File: src/rtl/fetch_pc_unit.sv
// IF-stage PC register and instruction-fetch sequencer feeding the IF/ID register.
// Latency: instruction lands in IF/ID on the edge that samples imem_ack (1/cycle at 0-wait).
// Backpressure: stall during ack parks the word in a 1-entry skid and drops imem_req until released.
module fetch_pc_unit #(
   parameter logic [31:0] RESET_PC  = 32'hBFC00000,
   parameter logic [31:0] NOP_INSTR = 32'h00000000
) (
   input  logic        clk,
   input  logic        rst_n,
   input  logic [31:0] next_pc,
   input  logic        redirect,
   input  logic        stall,
   output logic [31:0] pc,
   output logic [31:0] pc_plus4,
   output logic        imem_req,
   output logic [31:0] imem_addr,
   input  logic        imem_ack,
   input  logic [31:0] imem_rdata,
   output logic        ifid_valid,
   output logic [31:0] ifid_instr,
   output logic [31:0] ifid_pc4,
   output logic        misalign_err
);

   typedef enum logic [1:0] {BOOT, FETCH, HOLD} state_t;

   typedef struct packed {
      logic [31:0] instr;
      logic [31:0] pc4;
   } ifid_t;

   state_t      state, state_nxt;
   logic [31:0] pc_q;
   ifid_t       ifid_q, ifid_nxt;
   ifid_t       skid_q, skid_nxt;
   logic        vld_q, vld_nxt;
   logic        pc_load;
   logic        err_q;

   assign pc           = pc_q;
   assign pc_plus4     = pc_q + 32'd4;
   assign imem_req     = (state == FETCH);
   assign imem_addr    = pc_q;
   assign ifid_valid   = vld_q;
   assign ifid_instr   = ifid_q.instr;
   assign ifid_pc4     = ifid_q.pc4;
   assign misalign_err = err_q;

   always_comb begin
      state_nxt = state;
      pc_load   = 1'b0;
      ifid_nxt  = ifid_q;
      skid_nxt  = skid_q;
      vld_nxt   = vld_q;
      case (state)
         BOOT: state_nxt = FETCH;
         FETCH: begin
            if (imem_ack && !stall) begin
               ifid_nxt = '{instr: imem_rdata, pc4: pc_plus4};
               vld_nxt  = 1'b1;
               pc_load  = 1'b1;
            end else if (imem_ack) begin
               skid_nxt  = '{instr: imem_rdata, pc4: pc_plus4};
               state_nxt = HOLD;
            end else if (!stall) begin
               vld_nxt = 1'b0;
            end
         end
         HOLD: begin
            if (!stall) begin
               ifid_nxt  = skid_q;
               vld_nxt   = 1'b1;
               pc_load   = 1'b1;
               state_nxt = FETCH;
            end
         end
         default: state_nxt = BOOT;
      endcase
      // Redirect beats stall and ack; any in-flight or parked word is discarded.
      if (redirect && state != BOOT) begin
         pc_load        = 1'b1;
         vld_nxt        = 1'b0;
         ifid_nxt.instr = NOP_INSTR;
         skid_nxt       = '0;
         state_nxt      = FETCH;
      end
   end

   always_ff @(posedge clk or negedge rst_n) begin
      if (!rst_n) begin
         state  <= BOOT;
         pc_q   <= RESET_PC;
         ifid_q <= '{instr: NOP_INSTR, pc4: 32'd0};
         skid_q <= '0;
         vld_q  <= 1'b0;
         err_q  <= 1'b0;
      end else begin
         state  <= state_nxt;
         ifid_q <= ifid_nxt;
         skid_q <= skid_nxt;
         vld_q  <= vld_nxt;
         err_q  <= pc_load && (next_pc[1:0] != 2'b00);
         if (pc_load)
            pc_q <= {next_pc[31:2], 2'b00};
      end
   end

endmodule
File: config.mk
export PLATFORM = asap7
export DESIGN_NAME = fetch_pc_unit
export DESIGN_NICKNAME = d
export VERILOG_FILES = /design/src/rtl/fetch_pc_unit.sv
export SDC_FILE = /design/constraint.sdc
export NUM_CORES = 1
export LEC_CHECK = 0
export BUFFER_PORTS_ARGS = -buffer_cell BUFx3_ASAP7_75t_R
export CAP_MARGIN = 20
export CORE_AREA = 1 1 29.8 18.5
export CORNER = TC
export CTS_CLUSTER_SIZE = 30
export DETAILED_ROUTE_END_ITERATION = 6
export DIE_AREA = 0 0 30.8 19.5
export PLACE_DENSITY = 0.57
export SYNTH_ARGS = -nofsm -noshare
export SYNTH_HDL_FRONTEND = slang
export SYNTH_SLANG_ARGS = --single-unit
File: constraint.sdc
# times in ps, capacitances in fF
create_clock -name clk -period 385 [get_ports clk]
set_clock_uncertainty 5 [all_clocks]
set_input_delay 19.25 -clock clk [delete_from_list [all_inputs] [get_ports clk]]
set_output_delay 19.25 -clock clk [all_outputs]
set_load 2 [all_outputs]
; ---- Yosys cells after proc, flatten, opt, wreduce, memory -nomap -nowiden
; Cells that the tools add are included.
[word_totals]
register_bits = 162
latchBits = 0
ramBits = 0
rom_bits = 0
wordCells = 59
mem_count = 0
[op_classes]
addsub = 1
multipliers = 0
n_div = 0
order_cmp = 0
eq_ne = 11
shift = 0
mux = 23
bitwise_logic = 0
n_reduce_logical = 16
[op_table]
columns = operator, count
row1 = $mux 64, 6
row2 = $pmux 64 s2, 1
row3 = $add 32x3->32 const B, 1
row4 = $mux 32, 1
row5 = $reduce_and 3->1, 4
row6 = $reduce_bool 2->1, 5
row7 = $mux 1, 8
row8 = $mux 2, 4
row9 = $ne 4x2->1 const B, 2
row10 = $ne 3x1->1 const B, 2
row11 = $pmux 2 s3, 1
row12 = $ne 2x1->1 const B, 2
row13 = $pmux 1 s2, 2
row14 = $reduce_and 4->1, 1
row15 = $logic_and 1x1->1, 3
row16 = $ne 3x2->1 const B, 1
row17 = $ne 3x3->1 const B, 1
row18 = $reduce_bool 3->1, 1
row19 = $eq 2x1->1 const B, 1
row20 = $eq 2x2->1 const B, 1
row21 = $logic_not 2->1, 1
row22 = $ne 2x2->1 const B, 1
row23 = $logic_not 1->1, 1

; ---- Depth between registers and ports, before layout
; Gate-level depths: netlist (run 1).
[depth]
depth_word = 6
depth_mapped = 9
ltp_nobuf = 5

; ---- Worst setup path after synthesis (run 1)
; OpenSTA, ideal clock, no wires.
[synth_path]
kind = register to output
start = reg pc_q[2], in the netlist imem_addr[2]
end = out pc_plus4[29]
t_arrival_ps = 317.0
t_required_ps = 360.8
slack_ps = 43.7
stages_incl_launch_ff = 9
path_buffers = 3
path_cell_list = DFFASRHQNx1 > BUFx6f > OR4x1 > BUFx6f > OR3x2 > BUFx6f > OR3x1 > OR4x1 > AND2x2
[synth_via]
elab_chain_cells = 1
[synth_lines]
columns = element, line_no
row1 = start: declaration, 33  ; logic [31:0] pc_q;
row2 = start signal: assignment, 104  ; pc_q <= {next_pc[31:2], 2'b00};
row3 = $add 32x3->32, 41  ; assign pc_plus4 = pc_q + 32'd4;
row4 = end: declaration, 14  ; output logic [31:0] pc_plus4,
; No other way between the ends.

; ---- Worst setup path after layout (run 1)
[layout_path]
start = reg pc_q[18], in the netlist imem_addr[18]
end = out pc_plus4[29]
; The elaborated chain is that of the path after synthesis.

==> results_dict.tcl, run 1 <==
set metrics [dict create \
    critPathRequiredTime_ps 361 \
    ant_nets 0 \
    critPathBufInv 1 \
    final_common_cell "BUFx3" \
    violations "negative setup slack" \
    post_drt_wl_per_cell_um 2.44 \
    min_period_ps 392 \
    ys_seq_area_share_pct 48.7 \
    viasPerCell 6.78 \
    cts_made_buffers 17 \
    cp-end-kind "output port" \
    max_slew_margin_pct 47.7 \
    grt_max_degree 67 \
    drt_pre_antenna_iters 4 \
    clock_sinks 158 \
    dp_hpwl_mm 2.75 \
    synthToLayoutAreaGrowth_pct 43.0 \
    clk_pin_slew_ps 14 \
    drt_iter0_drc 284 \
    leakage_uw 0.134 \
    track_usage_pct 7.93 \
    drv_slew 0 \
    core-area_um2 496 \
    setup_viol 4 \
    most-common-layout-cells "BUFx3, BUFx2, INVx1" \
    htreeDepth 4 \
    holdWs_ps 4.30 \
    start_kind "register" \
    worst_slack_ps -6.60 \
    placed_area_um2 149 \
    num_vias 11121 \
    diodes 0 \
    clk_latency_ps 83 \
    die_w_um 30.8 \
    yosys_warnings 1 \
    die_area_um2 601 \
    numPortBuffers 223 \
    synth_cells 891 \
    totalWireLength_mm 4.01 \
    cpMaxStageDelayCell "DFFASRHQNx1" \
    row_count 64 \
    pre_cts_slack_ps 45.0 \
    fin_crit_sh_pct 102 \
    drive_above_1_share_pct 45.9 \
    fin_area_um2 176 \
    critPathTopFamily "simple AND/OR/NAND/NOR gates" \
    hold_class "in -> reg" \
    synth_seq_cells 158 \
    final.setup.tns_ps -14.5 \
    die_h_um 19.5 \
    clockBufferDepth 2 \
    initial_utilization_pct 24.8 \
    status "finished, violations left" \
    gr-total-overflow 0 \
    nets 1536 \
    synth_flop_cell "DFFASRHQNx1" \
    num_io_pins 232 \
    grt_pass1_vias 10099 \
    avgSynthCellArea_um2 0.138 \
    power.density_nw_per_um2 8710 \
    rsz0062_at_grt "true" \
    ir_worst_vdd_v 0.00403 \
    max_freq_ghz 2.55 \
    async_flop_share_pct 100 \
    critical_path.cell_chain "OR3x1 > OR4x1 > OR3x1 > OR4x1 > AND2x2 > BUFx6f" \
    ys_types 34 \
    clockRootBuffer "BUFx8" \
    path_class "reg -> out" \
    drc_errors 0 \
    crit_path_max_incr_delay_ps 73 \
    synth_area_um2 123 \
    cts_tree "done" \
    hold_violations 0 \
    worstPathArrival_ps 367 \
    worstPathMaxFanout 5 \
    drv_cap 0 \
    tightest_slew_ps 167 \
    routabilityCongestion 0.579 \
    final_util_pct 35.4 \
    grt_pass1_wl_mm 5.87 \
]
## timing repair
item / 4_1_cts / 5_1_grt
setup buffers: 21 / 4
hold buffers: 223 / 0
pin swaps: 14 / 8
endpoints found under the hold margin: 163 / 0
gates cloned: 0 / 0
endpoints found under the setup margin: 18 / 13
## cell usage after synthesis (10+ instances only)
cell,n,area (µm²)
AND3x1,71,6.21
OR3x1,34,2.97
AOI21x1,10,1.17
DFFASRHQNx1,158,59.9
OR4x1,18,1.84
OR2x2,45,3.94
NAND2x1,15,1.31
AO21x1,75,6.56
OA21x2,24,2.45
OA211x2,43,5.02
XNOR2x2,14,2.25
AO32x1,55,6.42
AND2x2,12,1.05
BUFx2,104,7.58
INVx1,160,7.00
## tightest hold or removal path: stages
cell	delay, ps
BUFx2	15
BUFx3	16
BUFx2	17
AO21x1	19
BUFx2	18
## sequential cells by signal, summed over array words and instances (netlist names)
| register | flops |
|---|---|
| ifid_instr | 32 |
| ifid_pc4 | 30 |
| imem_addr | 30 |
| state | 2 |
| skid_q | 62 |
| misalign_err | 1 |
| ifid_valid | 1 |
## per-layer routing
metal  part of all wire, %  wire, µm  GRT usage, %  vias up
M3                      43      1710          13.9      895
M6                       0         0             0        0
M5                     3.9       158          2.06        2
M1                       -         -             -     3982
M2                      42      1680          19.9     6047
M4                      11       456          3.12      195
M7                       0         0             0        -
## cell type report
type	count	area [µm²]
Fill cell	2365	321
Sequential cell	158	59.9
Multi-Input combinational cell	464	47.9
Timing Repair Buffer	500	41.4
Tie cell	166	7.26
Inverter	160	7.01
Clock buffer	20	5.86
Tap cell	161	4.69
Clock inverter	12	1.66
## cells by family (layout without fill, tap and decap cells)
family	after synthesis	after routing	synth area share [%]
buf+inv	267	692	12.2
compound gates	233	233	20.9
flops	158	158	48.7
simple gates	215	215	16.0
other cells	2	166	0.0712
xor+xnor	16	16	2.10
## stage by stage
stage               instances  power (µW)
finish                   1641        1530
global route             1641        1580
CTS                      1637        1540
detailed placement       1361         903
global placement         1361         902
floorplan                1055         729
## power by group
part	total, µW	switching [µW]	internal, µW
clock	578	237	340
combinational	493	246	247
sequential	460	33.9	426
total	1530	517	1010
## final timing paths
path                                                start                   endpoint  slack, ps  cells after the start
worst max-delay path            imem_addr[18]$_DFFE_PN0P_               pc_plus4[29]         -7                      6
worst min-delay path                           next_pc[7]   imem_addr[7]$_DFFE_PN0P_          4                      5
worst max register to register       state[0]$_DFFE_PN0P_   imem_addr[5]$_DFFE_PN0P_         43                      6
worst min register to register      skid_q[6]$_DFFE_PN0P_      skid_q[6]$_DFFE_PN0P_         51                      1
max in group asynchronous                           rst_n  imem_addr[15]$_DFFE_PN0P_        292                      5
min in group asynchronous                           rst_n  imem_addr[18]$_DFFE_PN0P_         10                      5
Note: power is estimated with default switching activity, not from simulation.
==> run 2: changes to the inputs <==
Settings changed: CTS_CLUSTER_DIAMETER from default to 30, RECOVER_POWER from default to 50.
==> results_dict.tcl, run 2 (synthesized netlist as in run 1, its figures left out) <==
set metrics [dict create \
    cts_tree "done" \
    drive_above_1_share_pct 45.9 \
    ir_worst_vdd_v 0.00402 \
    post_drt_wl_per_cell_um 2.45 \
    setup_viol 4 \
    nets 1536 \
    endpoint "pc_plus4[29]" \
    die_w_um 30.8 \
    seqCellArea_um2 59.9 \
    nFillCells 2397 \
    cp-end-kind "output port" \
    cts_made_buffers 17 \
    row_count 64 \
    top_register "skid_q" \
    clockRootBuffer "BUFx8" \
    leakage_uw 0.131 \
    clk_latency_ps 83 \
    synthToLayoutAreaGrowth_pct 42.0 \
    tightest_slew_ps 337 \
    regToRegStartpoint "state[1]$_DFFE_PN0P_" \
    r2r_slack_ps 39 \
    final_util_pct 35.1 \
    multiInputGateArea_um2 47.9 \
    viasPerCell 6.78 \
    min_period_ps 391 \
    path_class "reg -> out" \
    initial_utilization_pct 24.8 \
    ant_nets 0 \
    drt_pre_antenna_iters 4 \
    power.density_nw_per_um2 8690 \
    final_common_cell "BUFx2" \
    violations "max-slew violations, negative setup slack" \
    num_vias 11126 \
    num_io_pins 232 \
    reg2reg_depth 7 \
    drv_cap 0 \
    rsz0062_at_grt "true" \
    clockBufferDepth 2 \
    worst_slack_ps -5.86 \
    grt_pass1_wl_mm 5.87 \
    dp_hpwl_mm 2.75 \
    timing.rr.end "skid_q[55]$_DFFE_PN0P_" \
    drc_errors 0 \
    largest_reg_flops 62 \
    max_slew_margin_pct -5.22 \
    totalWireLength_mm 4.01 \
    drv_slew 36 \
    power.total_uw 1520 \
    worstPathArrival_ps 367 \
    hold_class "in -> reg" \
    start_kind "register" \
    drt_iter0_drc 315 \
    numPortBuffers 223 \
    worstPathMaxFanout 5 \
    core-area_um2 496 \
    die_area_um2 601 \
    grt_max_degree 67 \
    clk_pin_slew_ps 14 \
    status "finished, violations left" \
    track_usage_pct 7.93 \
    critPathRequiredTime_ps 361 \
    hold_violations 0 \
    cp-startpoint "imem_addr[18]$_DFFE_PN0P_" \
    diodes 0 \
    grt_pass1_vias 10099 \
    clock_sinks 158 \
    pre_cts_slack_ps 45.0 \
    fin_crit_sh_pct 102 \
    holdWs_ps 4.54 \
    most-common-layout-cells "BUFx2, BUFx3, INVx1" \
    htreeDepth 4 \
    die_h_um 19.5 \
    gr-total-overflow 0 \
    routabilityCongestion 0.579 \
    max_freq_ghz 2.56 \
]
run 2: worst min path at each step:
stage	startpoint	to	slack, ps	depth (start not counted)
floorplan	rst_n	imem_addr[22]$_DFFE_PN1P_	-12	0
global placement	imem_rdata[9]	skid_q[41]$_DFFE_PN0P_	37	2
detailed placement	next_pc[18]	imem_addr[18]$_DFFE_PN0P_	38	2
CTS	next_pc[14]	imem_addr[14]$_DFFE_PN0P_	0.02	5
global route	next_pc[17]	imem_addr[17]$_DFFE_PN0P_	0.2	5
finish	next_pc[7]	imem_addr[7]$_DFFE_PN0P_	5	5
run 2: where the power goes:
part	leakage (µW)	internal, µW	switching (µW)	total, µW
Sequential	0.0254	426	33.9	460
Clock	0.0108	340	237	578
Combinational	0.0946	233	245	478
run 2: worst max-delay path: stages (launching register included):
cell and delay (ps):
DFFASRHQNx1 73, OR3x1 48, OR4x1 45, OR3x1 35, OR4x1 42, AND2x2 25
BUFx6f 18
run 2: layout make-up:
type | count | share of cell area (%)
Sequential cell | 158 | 34.3
Clock inverter | 12 | 0.953
Timing Repair Buffer | 500 | 23.0
Tie cell | 166 | 4.16
Inverter | 160 | 4.02
Clock buffer | 20 | 3.36
Multi-Input combinational cell | 464 | 27.5
Tap cell | 161 | 2.69
run 2: what timing repair did:
item	in CTS	in global routing
endpoints found under the setup margin	18	13
pin swaps	14	8
endpoints found under the hold margin	163	0
setup buffers	21	4
cloned	0	0
hold buffers	223	0
run 2: through the flow:
step           TNS (ps)  std cells  cell area, µm²
2_1_floorplan         0       1055             130
3_3_place_gp          0       1361             149
3_5_place_dp          0       1361             149
4_1_cts           -21.1       1637             175
5_1_grt           -79.6       1641             174
6_report          -15.3       1641             174
run 2: routing by layer:
metal | up-vias | wire length, µm | track usage, %
M4 | 181 | 436 | 3.12
M7 | - | 0 | 0
M3 | 845 | 1730 | 13.9
M2 | 6120 | 1690 | 19.9
M5 | 0 | 153 | 2.06
M1 | 3980 | - | -
M6 | 0 | 0 | 0
==> run 3: changes to the inputs <==
--- a/constraint.sdc
+++ b/constraint.sdc
@@ -4,3 +4,3 @@
 set_input_delay 19.25 -clock clk [delete_from_list [all_inputs] [get_ports clk]]
 set_output_delay 19.25 -clock clk [all_outputs]
-set_load 2 [all_outputs]
+set_load 10 [all_outputs]
==> results_dict.tcl, run 3 (synthesized netlist as in run 1, its figures left out) <==
set metrics [dict create \
    start_kind "register" \
    most-common-layout-cells "BUFx2, BUFx3, INVx1, DFFASRHQNx1, TIEHIx1" \
    seqCellArea_um2 59.9 \
    totalWireLength_mm 3.83 \
    drv_slew 0 \
    hold_class "in -> reg" \
    diodes 0 \
    numPortBuffers 223 \
    max_freq_ghz 2.47 \
    viasPerCell 6.70 \
    core-area_um2 496 \
    placed_area_um2 149 \
    m3_usage_pct 14.5 \
    drt_pre_antenna_iters 4 \
    critical_path.cell_chain "OR4x1 > OR3x2 > BUFx6f > NOR3x2 > AO21x1 > AND2x2 > BUFx6f" \
    status "finished, violations left" \
    worst_slack_ps -19.3 \
    critPathTopFamily "simple AND/OR/NAND/NOR gates" \
    path_class "reg -> out" \
    htreeDepth 4 \
    min_period_ps 404 \
    crit_path_max_incr_delay_ps 61 \
    clk_pin_slew_ps 15 \
    min_path_cells 5 \
    grt_pass1_wl_mm 5.72 \
    initial_utilization_pct 24.8 \
    num_io_pins 232 \
    nets 1557 \
    grt_max_degree 65 \
    die_w_um 30.8 \
    final_common_cell "BUFx2" \
    dr_wl_m3_mm 1.79 \
    gr-total-overflow 0 \
    tightest_slew_ps 319 \
    cp_common_cell "BUFx6f" \
    fin_area_um2 178 \
    nFillCells 2420 \
    cp-end-kind "output port" \
    cts_made_buffers 17 \
    num_vias 11131 \
    ant_nets 0 \
    critPathRequiredTime_ps 361 \
    clockBufferDepth 2 \
    ir_worst_vdd_v 0.00386 \
    power.total_uw 1760 \
    final_util_pct 35.8 \
    drive_above_1_share_pct 47.1 \
    cpMaxStageDelayCell "DFFASRHQNx1" \
    fin_crit_sh_pct 105 \
    violations "negative setup slack" \
    rsz0062_at_grt "true" \
    largest_reg_flops 62 \
    cts_tree "done" \
    m4_usage_pct 3.15 \
    top_register "skid_q" \
    post_drt_wl_per_cell_um 2.30 \
    critPathBufInv 2 \
    setup_viol 11 \
    clock_sinks 158 \
    hold_violations 0 \
    leakage_uw 0.136 \
    die_area_um2 601 \
    holdWs_ps 3.03 \
    synthToLayoutAreaGrowth_pct 44.6 \
    dp_hpwl_mm 2.55 \
    drv_cap 0 \
    max_slew_margin_pct 0.424 \
    clk_latency_ps 82 \
    grt_pass1_vias 10216 \
    top_usage_layer "M2" \
    multiInputGateArea_um2 48.3 \
    drc_errors 0 \
    routabilityCongestion 0.550 \
    m2Wirelength_mm 1.49 \
    row_count 64 \
    clockRootBuffer "BUFx8" \
    cp.depth 7 \
    track_usage_pct 7.62 \
    die_h_um 19.5 \
    routed-wl-m4_um 390 \
    worstPathArrival_ps 380 \
    drt_iter0_drc 209 \
    grt.m2_usage_pct 17.8 \
    power.density_nw_per_um2 9900 \
    reg2reg_depth 6 \
    worstPathMaxFanout 8 \
]
-- run 3: worst reg2reg max path, delay by kind of cell, from the launching register on --
family / cells / stage delay [ps]
AOI/OAI and AO/OA: 2 / 96
DFF: 1 / 92
and+or+nand+nor: 2 / 77
buffers and inverters: 2 / 71
-- run 3: per-stage QoR --
| stage | instances | worst slack, ps | TNS (ps) |
|---|---|---|---|
| 2_1_floorplan | 1055 | -35.8 | -156 |
| 3_3_place_gp | 1361 | 36.6 | 0 |
| 3_5_place_dp | 1361 | 35.0 | 0 |
| 4_1_cts | 1658 | -19.6 | -157 |
| 5_1_grt | 1662 | -29.8 | -266 |
| 6_report | 1662 | -19.3 | -141 |
-- run 3: worst paths after layout --
kind                                     startpoint                    endpoint  slack [ps]
setup / recovery           imem_addr[2]$_DFFE_PN0P_                pc_plus4[28]         -19
hold / removal                          next_pc[11]   imem_addr[11]$_DFFE_PN0P_           3
setup reg to reg               state[0]$_DFFE_PN0P_    imem_addr[4]$_DFFE_PN0P_          25
hold reg to reg               skid_q[8]$_DFFE_PN0P_       skid_q[8]$_DFFE_PN0P_          50
max in group asynchronous                     rst_n  ifid_instr[28]$_DFFE_PN0P_         225
min in group asynchronous                     rst_n   imem_addr[30]$_DFFE_PN0P_          26
-- run 3: area by class of cell --
class                   instances  share of cell area, %
clock buffers                  20                   3.32
clock inverters                12                  0.919
inverters                     160                   3.96
multi-input cells             464                   27.2
flip-flops and latches        158                   33.7
well taps                     161                   2.64
tie cells                     166                   4.09
repair buffers                521                   24.2
-- run 3: where the power goes --
part           internal (µW)  total [µW]  leakage (µW)  switching (µW)
clock network            342         580        0.0108             238
registers                426         460        0.0254            33.9
logic                    249         719        0.0994             470
-- run 3: timing repair --
| item | 4_1_cts | 5_1_grt |
|---|---|---|
| pin swaps | 17 | 8 |
| hold buffers | 233 | 1 |
| setup buffers | 32 | 3 |
| gates resized for setup | 35 | 8 |
| endpoints found under the setup margin | 17 | 20 |
| endpoints found under the hold margin | 144 | 1 |
-- run 3: layer usage --
metal	vias to the layer above	part of all wire (%)
M1	4022	-
M2	6175	39
M3	760	47
M4	174	10
M5	0	4.0
M6	0	0
M7	-	0
